[src/rtl/rtc_bus_cycle_gen_if.sv]
// Multiplexed RTC bus: request/handshake side plus pad-level address/data and strobes.
// The master drives requests and the pad input; the slave is the cycle generator.
interface rtc_bus_cycle_gen_if #(
  parameter int DATA_W = 8
);
  logic              start;
  logic              rw;
  logic              abort;
  logic [DATA_W-1:0] addr;
  logic [DATA_W-1:0] wdata;
  logic [DATA_W-1:0] ad_in;
  logic [DATA_W-1:0] ad_out;
  logic              ad_oe;
  logic [DATA_W-1:0] rdata;
  logic              busy;
  logic              done;
  logic              CS;
  logic              RD;
  logic              WR;
  logic              AD;

  modport master (
    output start, rw, abort, addr, wdata, ad_in,
    input  ad_out, ad_oe, rdata, busy, done, CS, RD, WR, AD
  );

  modport slave (
    input  start, rw, abort, addr, wdata, ad_in,
    output ad_out, ad_oe, rdata, busy, done, CS, RD, WR, AD
  );
endinterface

[src/rtl/rtc_bus_cycle_gen.sv]
// Generates one address-strobe / data-strobe cycle on a multiplexed RTC bus.
// All pad outputs are decoded from registered state, so no input reaches them combinationally.
module rtc_bus_cycle_gen #(
  parameter int DATA_W = 8,
  parameter int T_SU   = 2,
  parameter int T_PW   = 6,
  parameter int T_HD   = 2,
  parameter int T_GAP  = 4
) (
  input logic                clkL,
  input logic                resetL,
  rtc_bus_cycle_gen_if.slave bus
);

  typedef enum logic [2:0] {IDLE, A_SU, A_PW, A_HD, GAP, D_PW, D_HD, DONE} state_t;

  // Counter load values: a phase of N cycles counts N-1 down to 0.
  localparam logic [7:0] SU_LD  = 8'(T_SU - 1);
  localparam logic [7:0] PW_LD  = 8'(T_PW - 1);
  localparam logic [7:0] HD_LD  = 8'(T_HD - 1);
  localparam logic [7:0] GAP_LD = 8'(T_GAP - 1);

  state_t            stateReg, stateNext;
  logic [7:0]        cntReg, cntNext;
  logic [DATA_W-1:0] addrReg, wdataReg, rdataReg;
  logic              rwReg;
  logic              lastCyc, accept, capture;
  logic              addrPhase, dataPhase;

  always_ff @(posedge clkL or posedge resetL) begin
    if (resetL) begin
      stateReg <= IDLE;
      cntReg   <= '0;
      addrReg  <= '0;
      wdataReg <= '0;
      rwReg    <= 1'b0;
      rdataReg <= '0;
    end else begin
      stateReg <= stateNext;
      cntReg   <= cntNext;
      if (accept) begin
        addrReg  <= bus.addr;
        wdataReg <= bus.wdata;
        rwReg    <= bus.rw;
      end
      if (capture) begin
        rdataReg <= bus.ad_in;
      end
    end
  end

  always_comb begin
    stateNext = stateReg;
    cntNext   = cntReg;
    lastCyc   = (cntReg == 8'd0);
    accept    = (stateReg == IDLE) && bus.start && !bus.abort;
    // An abort in the final read strobe cycle wins over the capture.
    capture   = (stateReg == D_PW) && lastCyc && rwReg && !bus.abort;

    if (stateReg != IDLE && bus.abort) begin
      stateNext = IDLE;
      cntNext   = '0;
    end else begin
      case (stateReg)
        IDLE: begin
          if (accept) begin
            stateNext = A_SU;
            cntNext   = SU_LD;
          end
        end
        A_SU: begin
          if (lastCyc) begin
            stateNext = A_PW;
            cntNext   = PW_LD;
          end else begin
            cntNext = cntReg - 8'd1;
          end
        end
        A_PW: begin
          if (lastCyc) begin
            stateNext = A_HD;
            cntNext   = HD_LD;
          end else begin
            cntNext = cntReg - 8'd1;
          end
        end
        A_HD: begin
          if (lastCyc) begin
            stateNext = GAP;
            cntNext   = GAP_LD;
          end else begin
            cntNext = cntReg - 8'd1;
          end
        end
        GAP: begin
          if (lastCyc) begin
            stateNext = D_PW;
            cntNext   = PW_LD;
          end else begin
            cntNext = cntReg - 8'd1;
          end
        end
        D_PW: begin
          if (lastCyc) begin
            stateNext = D_HD;
            cntNext   = HD_LD;
          end else begin
            cntNext = cntReg - 8'd1;
          end
        end
        D_HD: begin
          if (lastCyc) begin
            stateNext = DONE;
            cntNext   = '0;
          end else begin
            cntNext = cntReg - 8'd1;
          end
        end
        DONE: begin
          stateNext = IDLE;
          cntNext   = '0;
        end
        default: begin
          stateNext = IDLE;
          cntNext   = '0;
        end
      endcase
    end
  end

  assign addrPhase = (stateReg == A_SU) || (stateReg == A_PW) || (stateReg == A_HD);
  assign dataPhase = (stateReg == GAP) || (stateReg == D_PW) || (stateReg == D_HD);

  // AD only toggles on entry to A_SU, GAP and IDLE, all of which keep every strobe high.
  assign bus.CS     = !((stateReg == A_PW) || (stateReg == D_PW));
  assign bus.WR     = !((stateReg == A_PW) || ((stateReg == D_PW) && !rwReg));
  assign bus.RD     = !((stateReg == D_PW) && rwReg);
  assign bus.AD     = !addrPhase;
  assign bus.ad_oe  = addrPhase || (dataPhase && !rwReg);
  assign bus.ad_out = addrPhase ? addrReg : wdataReg;
  assign bus.busy   = (stateReg != IDLE);
  assign bus.done   = (stateReg == DONE);
  assign bus.rdata  = rdataReg;

endmodule

[src/flat_wrapper.sv]
// flat-port wrapper written by rule: the top's interface ports become plain ports
module rtc_bus_cycle_gen_flat 
#(
  parameter int DATA_W = 8,
  parameter int T_SU   = 2,
  parameter int T_PW   = 6,
  parameter int T_HD   = 2,
  parameter int T_GAP  = 4
)
  (clkL, resetL, bus_start, bus_rw, bus_abort, bus_addr, bus_wdata, bus_ad_in, bus_ad_out, bus_ad_oe, bus_rdata, bus_busy, bus_done, bus_CS, bus_RD, bus_WR, bus_AD);
  rtc_bus_cycle_gen_if #(.DATA_W(DATA_W)) bus_i ();
  input logic clkL;
  input logic resetL;
  input wire logic [$bits(bus_i.start)-1:0] bus_start;
  input wire logic [$bits(bus_i.rw)-1:0] bus_rw;
  input wire logic [$bits(bus_i.abort)-1:0] bus_abort;
  input wire logic [$bits(bus_i.addr)-1:0] bus_addr;
  input wire logic [$bits(bus_i.wdata)-1:0] bus_wdata;
  input wire logic [$bits(bus_i.ad_in)-1:0] bus_ad_in;
  output wire logic [$bits(bus_i.ad_out)-1:0] bus_ad_out;
  output wire logic [$bits(bus_i.ad_oe)-1:0] bus_ad_oe;
  output wire logic [$bits(bus_i.rdata)-1:0] bus_rdata;
  output wire logic [$bits(bus_i.busy)-1:0] bus_busy;
  output wire logic [$bits(bus_i.done)-1:0] bus_done;
  output wire logic [$bits(bus_i.CS)-1:0] bus_CS;
  output wire logic [$bits(bus_i.RD)-1:0] bus_RD;
  output wire logic [$bits(bus_i.WR)-1:0] bus_WR;
  output wire logic [$bits(bus_i.AD)-1:0] bus_AD;
  assign bus_i.start = bus_start;
  assign bus_i.rw = bus_rw;
  assign bus_i.abort = bus_abort;
  assign bus_i.addr = bus_addr;
  assign bus_i.wdata = bus_wdata;
  assign bus_i.ad_in = bus_ad_in;
  assign bus_ad_out = bus_i.ad_out;
  assign bus_ad_oe = bus_i.ad_oe;
  assign bus_rdata = bus_i.rdata;
  assign bus_busy = bus_i.busy;
  assign bus_done = bus_i.done;
  assign bus_CS = bus_i.CS;
  assign bus_RD = bus_i.RD;
  assign bus_WR = bus_i.WR;
  assign bus_AD = bus_i.AD;
  rtc_bus_cycle_gen #(.DATA_W(DATA_W), .T_SU(T_SU), .T_PW(T_PW), .T_HD(T_HD), .T_GAP(T_GAP)) u_core (.clkL(clkL), .resetL(resetL), .bus(bus_i));
endmodule
[config.mk]
export PLATFORM = ihp-sg13g2
export DESIGN_NAME = rtc_bus_cycle_gen_flat
export DESIGN_NICKNAME = d
export VERILOG_FILES = /design/src/rtl/rtc_bus_cycle_gen_if.sv /design/src/rtl/rtc_bus_cycle_gen.sv /design/src/flat_wrapper.sv
export SDC_FILE = /design/constraint.sdc
export NUM_CORES = 1
export LEC_CHECK = 0
export BUFFER_PORTS_ARGS = -buffer_cell sg13g2_buf_2
export CAP_MARGIN = 20
export CORE_ASPECT_RATIO = 0.6
export CORE_MARGIN = 18
export CORE_UTILIZATION = 35
export CTS_BUF_LIST = sg13g2_buf_4 sg13g2_buf_8
export DETAILED_ROUTE_END_ITERATION = 10
export PLACE_DENSITY = 0.69
export RECOVER_POWER = 50
export SYNTH_ARGS = -nofsm -noshare
export SYNTH_HDL_FRONTEND = slang
export SYNTH_SLANG_ARGS = --single-unit
[constraint.sdc]
create_clock -name clkL -period 1.9 [get_ports clkL]
set_input_delay 0.095 -clock clkL [delete_from_list [all_inputs] [get_ports clkL]]
set_output_delay 0.095 -clock clkL [all_outputs]
set_load 0.02 [all_outputs]
==> results.md, run 1 <==
* Port Buf Inserts at 51
* Largest net degree at the start of global routing at 9
* CP most frequent cell: buf_1
* Core Region at just under 9000 um2
* Vias in the first global route at approximately 1500
* Initial Util at a little over a third
* # resized after CTS at 0
* Number of top-level pins at 52
* Deepest clock path buffer count at 2
* CP max FO at 7
* Status: completed
* Final nets at roughly 260
* Tot GR Track Use at between 4 and 5%
* Die area at roughly 18000 um2
* Final setup viols at 0
* Grt ovf at 0
* Ant diodes at 0
* Routed length per instance at about 27 um
* H-tree Lvls at 3
* Vias per cell at between 5 and 6
* CTS clk-pin slew, worst paths at around 0.040 ns
* Slew headroom at 84.0%
* Max-fanout violation count at 0
* Min Clock Period, post-route at ~1.4 ns
* Worst EP required at between 1.5 and 2 ns
* Clock latency on the worst-skew pair at between 0.2 and 0.25 ns
* Row cnt at 19
* DRT Pass-1 Iters at 4
* Residual DRC at 0
* Synthesized net count at between 150 and 200
* Worst Clk Skew at between 0.002 and 0.003 ns
* Final hold violation count at 0
* Synth Cell Area at 3240 um2
* Final wirelength at a little over 6000 um
* LEAKAGE at around 340 nW
* Max Cap Violations at 0
* Synth cell types at 29
* Final std cells w/o fill at about 230
* Period utilisation layout at between 70% and 80%
* Setup TNS at 0 ns
* RSZ-0062 raised after global routing: false
* Post CTS Setup Buffer Count at 0
* Critical Path Sink Type: output port
* Metal3 usage at just over 10%
* Final Slew Violations at 0
* Root buf cell: buf_4
* Initial antenna violation count at 0
* TritonCTS clock tree: done
* Critical Path Max Stage Delay at ~0.22 ns
* Worst-margin pin slew at about 0.40 ns
* Vias at about 1300
* PD cells at 699 nW/um2
* Area of the multi-input gates at 1310 um2
* Chip height at between 100 and 150 um
* Register Area at about 1800 um2
* Syn_area_per_cell at approximately 20 um2
* Worst setup SP type: register
* Share of layout cells above drive strength 1 at between 20% and 30%
* Metal4 Usage GRT at 0%
* Inst Count DP at approximately 220
* Post-DP HPWL at roughly 4800 um
* CTS sink cnt at 36
* Clock buffer count from CTS at 9
* Yosys warning count at 1
* Critical path, cell by cell: buf_1 > inv_1 > a21oi_2 > buf_1 > mux2_1 > buf_2
* Yosys reg bits at 36
* Synth Instances at 160
* Die Width at approximately 160 um
* Post-synthesis sequential area ratio at 54.4%
* DRT antenna net count at 0
* Tapcells inserted at 0
* # fillers at between 500 and 600
* Routability cong. at 0.530
* Crit path DAT at around 1.4 ns
* Syn-to-layout area delta at 18.0%
* Busiest grt layer: Metal3
* Max VDD drop at approximately 6.7 mV
* Hold Crit Class: in2reg
* Fmax at 691 MHz
* DR iter-0 viols at between 50 and 60
* Worst setup path class: reg2out
* First-pass GRT wire length at 9580 um
* Worst path slowest cell: dfrbpq_1
* Metal2 global-route usage at a little under a tenth
* Hold-fix buffers at CTS at 0
## flip-flops by register name (all words and copies together) (netlist names)
name              flops
u_core.cntReg         8
u_core.bus.rdata      8
u_core.wdataReg       8
u_core.addrReg        8
u_core.rwReg          1
u_core.stateReg       3
## final cells by class
| cell class | instances | area share [%] |
|---|---|---|
| Sequential cell | 36 | 46.1 |
| Multi-Input combinational cell | 105 | 34.1 |
| Timing Repair Buffer | 65 | 14.4 |
| Clock buffer | 9 | 3.41 |
| Inverter | 10 | 1.42 |
| Clock inverter | 4 | 0.569 |
## critical path, delay by kind of cell, from the launching register on
kind            cells  cell delay, ns
buf+inv             4            0.57
compound gates      1            0.12
mux                 1            0.22
flops               1            0.22
## layer usage
metal / wire, um / part of all wire (%) / vias up
Metal1: - / - / 729
Metal5: 0 / 0 / -
Metal2: 2660 / 44 / 591
Metal4: 52 / 0.86 / 0
Metal3: 3360 / 55 / 13
## synthesized netlist by cell type (all sizes together)
| library cell | instances | area, um2 |
|---|---|---|
| dfrbpq | 36 | 1760 |
| a21oi | 11 | 105 |
| o21ai | 11 | 99.8 |
| nand2b | 2 | 18.1 |
| nor4 | 5 | 76.2 |
| nand3 | 3 | 27.2 |
| nand4 | 1 | 10.9 |
| or3 | 3 | 38.1 |
| a21o | 3 | 38.1 |
| and3 | 3 | 38.1 |
| buf | 9 | 99.8 |
| nor2 | 5 | 36.3 |
| a22oi | 2 | 21.7 |
| nand2 | 8 | 58.1 |
| and2 | 4 | 38.1 |
| a221oi | 1 | 14.5 |
| nor3 | 6 | 61.7 |
| or2 | 1 | 9.07 |
| nor2b | 2 | 18.1 |
| inv | 10 | 54.4 |
| or4 | 1 | 16.3 |
| mux2 | 33 | 599 |
## where the power goes
part	total, mW	internal (mW)	switching (mW)
clock network	0.355	0.180	0.175
registers	1.43	1.34	0.0981
logic	0.886	0.429	0.457
## cells by family after synthesis
| group | after synthesis | synth area share, % |
|---|---|---|
| AOI/OAI and AO/OA | 28 | 8.62 |
| muxes | 33 | 18.5 |
| DFF | 36 | 54.4 |
| and+or+nand+nor | 44 | 13.8 |
| buffers and inverters | 19 | 4.76 |
## path summary, 6_finish.rpt
| check | start | cells after the start | endpoint | slack, ns |
|---|---|---|---|---|
| worst max-delay path | u_core.stateReg[1]$_DFFE_PP0P_ | 6 | bus_ad_out[0] | 0.45 |
| worst max register to register | u_core.cntReg[0]$_DFFE_PP0P_ | 5 | u_core.bus.rdata[6]$_DFFE_PP0P_ | 0.48 |
| max in group asynchronous | resetL | 4 | u_core.cntReg[1]$_DFFE_PP0P_ | 1.13 |
| worst min-delay path | bus_ad_in[3] | 2 | u_core.bus.rdata[3]$_DFFE_PP0P_ | 0.06 |
| worst min register to register | u_core.wdataReg[2]$_DFFE_PP0P_ | 1 | u_core.wdataReg[2]$_DFFE_PP0P_ | 0.32 |
| min in group asynchronous | resetL | 2 | u_core.addrReg[2]$_DFFE_PP0P_ | 0.23 |
## stage by stage
| step | instance area [um2] | setup WS (ns) | power [mW] | util [%] | hold slack (ns) |
|---|---|---|---|---|---|
| 2_1_floorplan | 3240 | 0.857 | 2.07 | - | 0.226 |
| 3_3_place_gp | 3710 | 0.674 | 2.35 | 41.7 | 0.288 |
| 3_5_place_dp | 3710 | 0.646 | 2.35 | 41.7 | 0.288 |
| 4_1_cts | 3860 | 0.412 | 2.71 | 43.4 | 0.0428 |
| 5_1_grt | 3830 | 0.303 | 2.84 | 43.0 | 0.0255 |
| 6_report | 3830 | 0.453 | 2.67 | 43.0 | 0.0573 |
## layout by cell type (no fill, tap or decap), types with 4 or more instances in the layout
cell type / netlist / final
buf_4: 4 / 9
nand2_1: 8 / 8
o21ai_1: 11 / 11
buf_2: 3 / 43
inv_1: 10 / 14
a21oi_1: 10 / 10
nor3_1: 5 / 6
nor4_1: 3 / 4
mux2_1: 33 / 33
nor2_1: 5 / 5
buf_1: 2 / 22
dfrbpq_1: 36 / 36
No activity file was read; power rests on OpenSTA's default activity.
==> run 2: changes to the inputs <==
Clock period 1.9 ns to 1.4 ns, I/O delays scaled along.
==> results.md, run 2 (synthesis results as in run 1) <==
* Hold-fix buffers at CTS at 0 (unchanged)
* Crit path DAT at 1.20 ns (-0.15 ns)
* H-tree Lvls at 3 (unchanged)
* Final wirelength at 6080 um (about the same)
* CTS clk-pin slew, worst paths at 0.04 ns (about the same)
* Final nets at 260 (+1.6%)
* Hold Crit Class: in2reg
* Worst setup path start: u_core.stateReg[0]$_DFFE_PP0P_
* Post-DP HPWL at 4810 um (+0.61%)
* DRT Metal2 WL at 2780 um (+4.6%)
* Vias at 1376 (+3.2%)
* Final setup margin at 0.128 ns (-0.325 ns)
* Grt ovf at 0 (unchanged)
* First-pass GRT wire length at 9370 um (-2.2%)
* R2R Path End: u_core.bus.rdata[1]$_DFFE_PP0P_
* RSZ-0062 raised after global routing: false
* LEAKAGE at 331 nW (-1.6%)
* Status: completed
* Period utilisation layout at between 90% and 100%
* Final setup viols at 0 (unchanged)
* Core Region at 8890 um2 (unchanged)
* Worst EP required at 1.33 ns (-0.47 ns)
* Worst setup SP type: register
* Final Slew Violations at 0 (unchanged)
* TritonCTS clock tree: done
* Internal power at 2.67 mW (+37%)
* Worst-margin pin slew at 0.289 ns (-0.111 ns)
* Share of layout cells above drive strength 1 at 26.6% (+1.3 points)
* Max-fanout violation count at 0 (unchanged)
* Final Core Density at 43.7% (+0.65 points)
* Ant diodes at 0 (unchanged)
* Commonest non-fill, non-tap cells in the layout: buf_2 (45), dfrbpq_1 (36), mux2_1 (33)
* Worst setup path class: reg2out
* Number of top-level pins at 52 (unchanged)
* Die area at 17700 um2 (unchanged)
* Cell area after layout at 3880 um2 (+1.5%)
* DRT antenna net count at 0 (unchanged)
* CP max FO at 8 (+1)
* Most common cell after layout, fill and taps aside: buf_2
* Critical Path Sink Type: output port
* Crit path capture: bus_ad_out[6]
* Tapcells inserted at 0 (unchanged)
* Syn-to-layout area delta at 19.8%
* Fmax at around 800 MHz
* Residual DRC at 0 (unchanged)
* Switching share of power at 27.7% (+0.35 points)
* PD cells at 951 nW/um2 (+36%)
* Clock latency on the worst-skew pair at 0.22 ns (about the same)
* Post CTS Setup Buffer Count at 0 (unchanged)
* Initial antenna violation count at 0 (unchanged)
* Die Width at 160 um (unchanged)
* Comb pwr share at 33.9% (+0.8 points)
* DR iter-0 viols at 79 (+34%)
* Worst Hold Slack at 0.0372 ns (-0.0201 ns)
* Row cnt at 19 (unchanged)
* Path depth of the worst reg2reg path at 5 (unchanged)
* Root buf cell: buf_4
* Tot GR Track Use at 4.79% (-0.16 points)
* Reg-to-reg setup timing slack at 0.15 ns (-0.33 ns)
* Reg2reg start: u_core.cntReg[4]$_DFFE_PP0P_
* Max VDD drop at 9.33 mV (+39%)
* Routed length per instance at 26.1 um (-1.7%)
* Final std cells w/o fill at 233 (+1.7%)
* Pre-CTS setup slack at 0.187 ns (-0.459 ns)
* Sequential power share at 53.0% (-0.6 points)
* Largest net degree at the start of global routing at 9 (unchanged)
* CTS sink cnt at 36 (unchanged)
* Net Sw Power at 1.02 mW (+40%)
* Min Clock Period, post-route at between 1 and 1.5 ns
* Metal3 WL at 3230 um (-3.9%)
* Worst Clk Skew at 0.00600 ns (+0.00344 ns)
* Design Power at 3.69 mW (+38%)
* Chip height at 111 um (unchanged)
* Routability cong. at 0.522 (-1.4%)
* Slew headroom at 88.5% (+4.4 points)
* Setup TNS at 0 ns (unchanged)
* Uppermost layer routed: Metal4
* Inst Count DP at 220 (+1.9%)
* Vias in the first global route at 1515 (-0.46%)
* DR WL Metal4 at 67 um (+29%)
* DRT Pass-1 Iters at 4 (unchanged)
* Port Buf Inserts at 51 (unchanged)
* Max Cap Violations at 0 (unchanged)
* Vias per cell at 5.91 (+1.5%)
* Deepest clock path buffer count at 2 (unchanged)
* # fillers at 545 (-0.55%)
* Final hold violation count at 0 (unchanged)
* Initial Util at 36.5% (unchanged)
* Clock Power Share at 13.1% (-0.2 points)
* DP Area at 3740 um2 (+1.0%)
* Clock buffer count from CTS at 9 (unchanged)
-- run 2: cell count changes in the layout (fill, tap and decap cells not counted) --
cell    previous run  this run
buf_2             43        45
and3_1             1         2
and3_2             2         1
buf_1             22        23
buf_4              9        10
nor3_1             6         5
nor3_2             0         1
nor4_1             4         3
nor4_2             1         2
-- run 2: metal layers --
metal | track usage, % | up-vias
Metal1 | - | 735
Metal4 | 0 | 0
Metal3 | 9.22 | 12
Metal5 | 0 | -
Metal2 | 9.99 | 629
-- run 2: critical path, cell delays in order, from the launching register on --
cell      delay, ns
dfrbpq_1       0.24
buf_2          0.14
inv_1          0.06
a21oi_2        0.10
buf_4          0.16
mux2_1         0.18
buf_2          0.10
-- run 2: cell type report --
cell class                 count  area, um2  area share (%)
multi-input combinational    105       1320            34.1
inverter                      10       54.4            1.40
timing repair buffer          69        590            15.2
sequential                    36       1760            45.4
clock buffer                   9        131            3.36
clock inverter                 4       21.8           0.560
-- run 2: power groups by stage --
stage	sequential [mW]	clock (mW)	combinational (mW)
after detailed placement	1.98	0	1.25
after global routing	1.99	0.542	1.37
after global placement	1.97	0	1.25
after CTS	1.96	0.498	1.25
final	1.96	0.482	1.25
after floorplan	1.92	0	0.895
-- run 2: how the worst min path moves through the flow --
stage	startpoint	endpoint	slack [ns]	cells after the start
after global placement	bus_ad_in[6]	u_core.bus.rdata[6]$_DFFE_PP0P_	0.26	2
after floorplan	bus_addr[0]	u_core.addrReg[0]$_DFFE_PP0P_	0.20	1
after global routing	bus_wdata[6]	u_core.wdataReg[6]$_DFFE_PP0P_	0.02	2
after detailed placement	bus_ad_in[7]	u_core.bus.rdata[7]$_DFFE_PP0P_	0.26	2
final	bus_ad_in[6]	u_core.bus.rdata[6]$_DFFE_PP0P_	0.04	2
after CTS	bus_ad_in[6]	u_core.bus.rdata[6]$_DFFE_PP0P_	0.02	2
-- run 2: what timing repair did --
item	in CTS	in global routing
setup endpoints to repair	0	7
endpoints found under the hold margin	0	0
resized for setup	0	2
==> run 3: changes to the inputs <==
Settings changed: BUFFER_PORTS_ARGS -buffer_cell sg13g2_buf_2 to -buffer_cell sg13g2_buf_4.
==> results.md, run 3 (synthesis results as in run 1) <==
* Status: completed
* Row cnt at 19 (unchanged)
* Worst EP required at 1.50 ns (+0.17 ns)
* Final hold violation count at 0 (unchanged)
* Setup TNS at 0 ns (unchanged)
* # fillers at 517 (-5.1%)
* Root buf cell: buf_4
* Post CTS Setup Buffer Count at 0 (unchanged)
* Fmax at 784 MHz (-0.30%)
* Ant diodes at 0 (unchanged)
* Commonest non-fill, non-tap cells in the layout: buf_4 (51), dfrbpq_1 (36), mux2_1 (33)
* Crit path DAT at 1.38 ns (+0.18 ns)
* CP max FO at 8 (unchanged)
* Final nets at 258 (-0.77%)
* Initial Util at 36.5% (unchanged)
* Chip height at 111 um (unchanged)
* Final Core Density at 46.0% (+2.4 points)
* Routed length per instance at 26.5 um (+1.8%)
* Core Region at 8890 um2 (unchanged)
* Residual DRC at 0 (unchanged)
* Slew headroom at 87.9% (-0.53 points)
* # resized after CTS at 0 (unchanged)
* PD cells at 925 nW/um2 (-2.7%)
* Max-fanout violation count at 0 (unchanged)
* Hold Crit Class: in2reg
* DR iter-0 viols at 79 (unchanged)
* Max VDD drop at 8.31 mV (-11%)
* Number of top-level pins at 52 (unchanged)
* Worst Clk Skew at 0.00398 ns (-0.00203 ns)
* Final setup viols at 0 (unchanged)
* Worst-margin pin slew at 0.302 ns (+0.0134 ns)
* RSZ-0062 raised after global routing: false
* CTS sink cnt at 36 (unchanged)
* CTS clk-pin slew, worst paths at 0.04 ns (about the same)
* Critical Path Sink Type: register
* H-tree Lvls at 3 (unchanged)
* Die Width at 160 um (unchanged)
* Vias at 1383 (+0.51%)
* TritonCTS clock tree: done
* Final setup margin at 0.124 ns (-0.00378 ns)
* Inst Count DP at 218 (-0.91%)
* DP Area at 4000 um2 (+6.8%)
* Die area at 17700 um2 (unchanged)
* Min Clock Period, post-route at 1.28 ns (+0.00378 ns)
* Grt ovf at 0 (unchanged)
* Design Power at 3.79 mW (+2.6%)
* Vias in the first global route at 1549 (+2.2%)
* Cell area after layout at 4100 um2 (+5.4%)
* Final wirelength at 6130 um (+0.94%)
* Largest net degree at the start of global routing at 9 (unchanged)
* Post-DP HPWL at 4930 um (+2.6%)
* Hold-fix buffers at CTS at 0 (unchanged)
* DRT antenna net count at 0 (unchanged)
* Initial antenna violation count at 0 (unchanged)
* Worst Hold Slack at 0.0340 ns (-0.00327 ns)
* Clock latency on the worst-skew pair at 0.22 ns (about the same)
* Tapcells inserted at 0 (unchanged)
* Most common cell after layout, fill and taps aside: buf_4
* Hold path depth at 2 (unchanged)
* Final std cells w/o fill at 231 (-0.86%)
* DRT Pass-1 Iters at 4 (unchanged)
* Routability cong. at 0.518 (-0.75%)
* Worst setup path class: reg2reg
* Tot GR Track Use at 5.02% (+0.23 points)
* Port Buf Inserts at 51 (unchanged)
* Syn-to-layout area delta at 26.3%
* Worst setup SP type: register
* Path depth of the worst reg2reg path at 5 (unchanged)
* First-pass GRT wire length at 9810 um (+4.7%)
* Clock buffer count from CTS at 9 (unchanged)
* Share of layout cells above drive strength 1 at 25.5% (-1.1 points)
* Final Slew Violations at 0 (unchanged)
* Deepest clock path buffer count at 2 (unchanged)
* Period utilisation layout at 91.1% (+0.27 points)
* Pre-CTS setup slack at 0.145 ns (-0.0419 ns)
* LEAKAGE at 326 nW (-1.4%)
* Vias per cell at 5.99 (+1.4%)
* Max Cap Violations at 0 (unchanged)
-- run 3: worst paths after layout --
kind                                               startpoint                               to  slack, ns
worst min register to register  u_core.addrReg[2]$_DFFE_PP0P_    u_core.addrReg[2]$_DFFE_PP0P_       0.32
worst max register to register   u_core.cntReg[0]$_DFFE_PP0P_  u_core.bus.rdata[4]$_DFFE_PP0P_       0.12
max in group asynchronous                              resetL    u_core.addrReg[7]$_DFFE_PP0P_       0.64
worst min-delay path                                   bus_rw         u_core.rwReg$_DFFE_PP0P_       0.03
worst max-delay path             u_core.cntReg[0]$_DFFE_PP0P_  u_core.bus.rdata[4]$_DFFE_PP0P_       0.12
min in group asynchronous                              resetL   u_core.stateReg[1]$_DFFE_PP0P_       0.29
-- run 3: layout make-up --
type	count	area, um2	share of cell area, %
inverter	10	54.4	1.33
sequential	36	1760	43.1
clock inverter	4	21.8	0.532
timing repair buffer	67	800	19.5
multi-input combinational	105	1320	32.3
clock buffer	9	131	3.19
-- run 3: worst max-delay path, cell delays in order, from the launching register on --
cell and delay (ns):
dfrbpq_1 0.24, nor4_2 0.23, and2_2 0.18, nand4_1 0.12, buf_1 0.21, mux2_1 0.18
-- run 3: power by group --
part,internal [mW],switching (mW)
Clock,0.244,0.238
Sequential,1.81,0.150
Combinational,0.716,0.629
Total,2.77,1.02
-- run 3: metal layers --
| layer | track usage, % | up-vias | wire length, um |
|---|---|---|---|
| Metal1 | - | 736 | - |
| Metal4 | 0 | 4 | 25 |
| Metal3 | 9.81 | 12 | 3350 |
| Metal2 | 10.3 | 631 | 2750 |
| Metal5 | 0 | - | 8 |
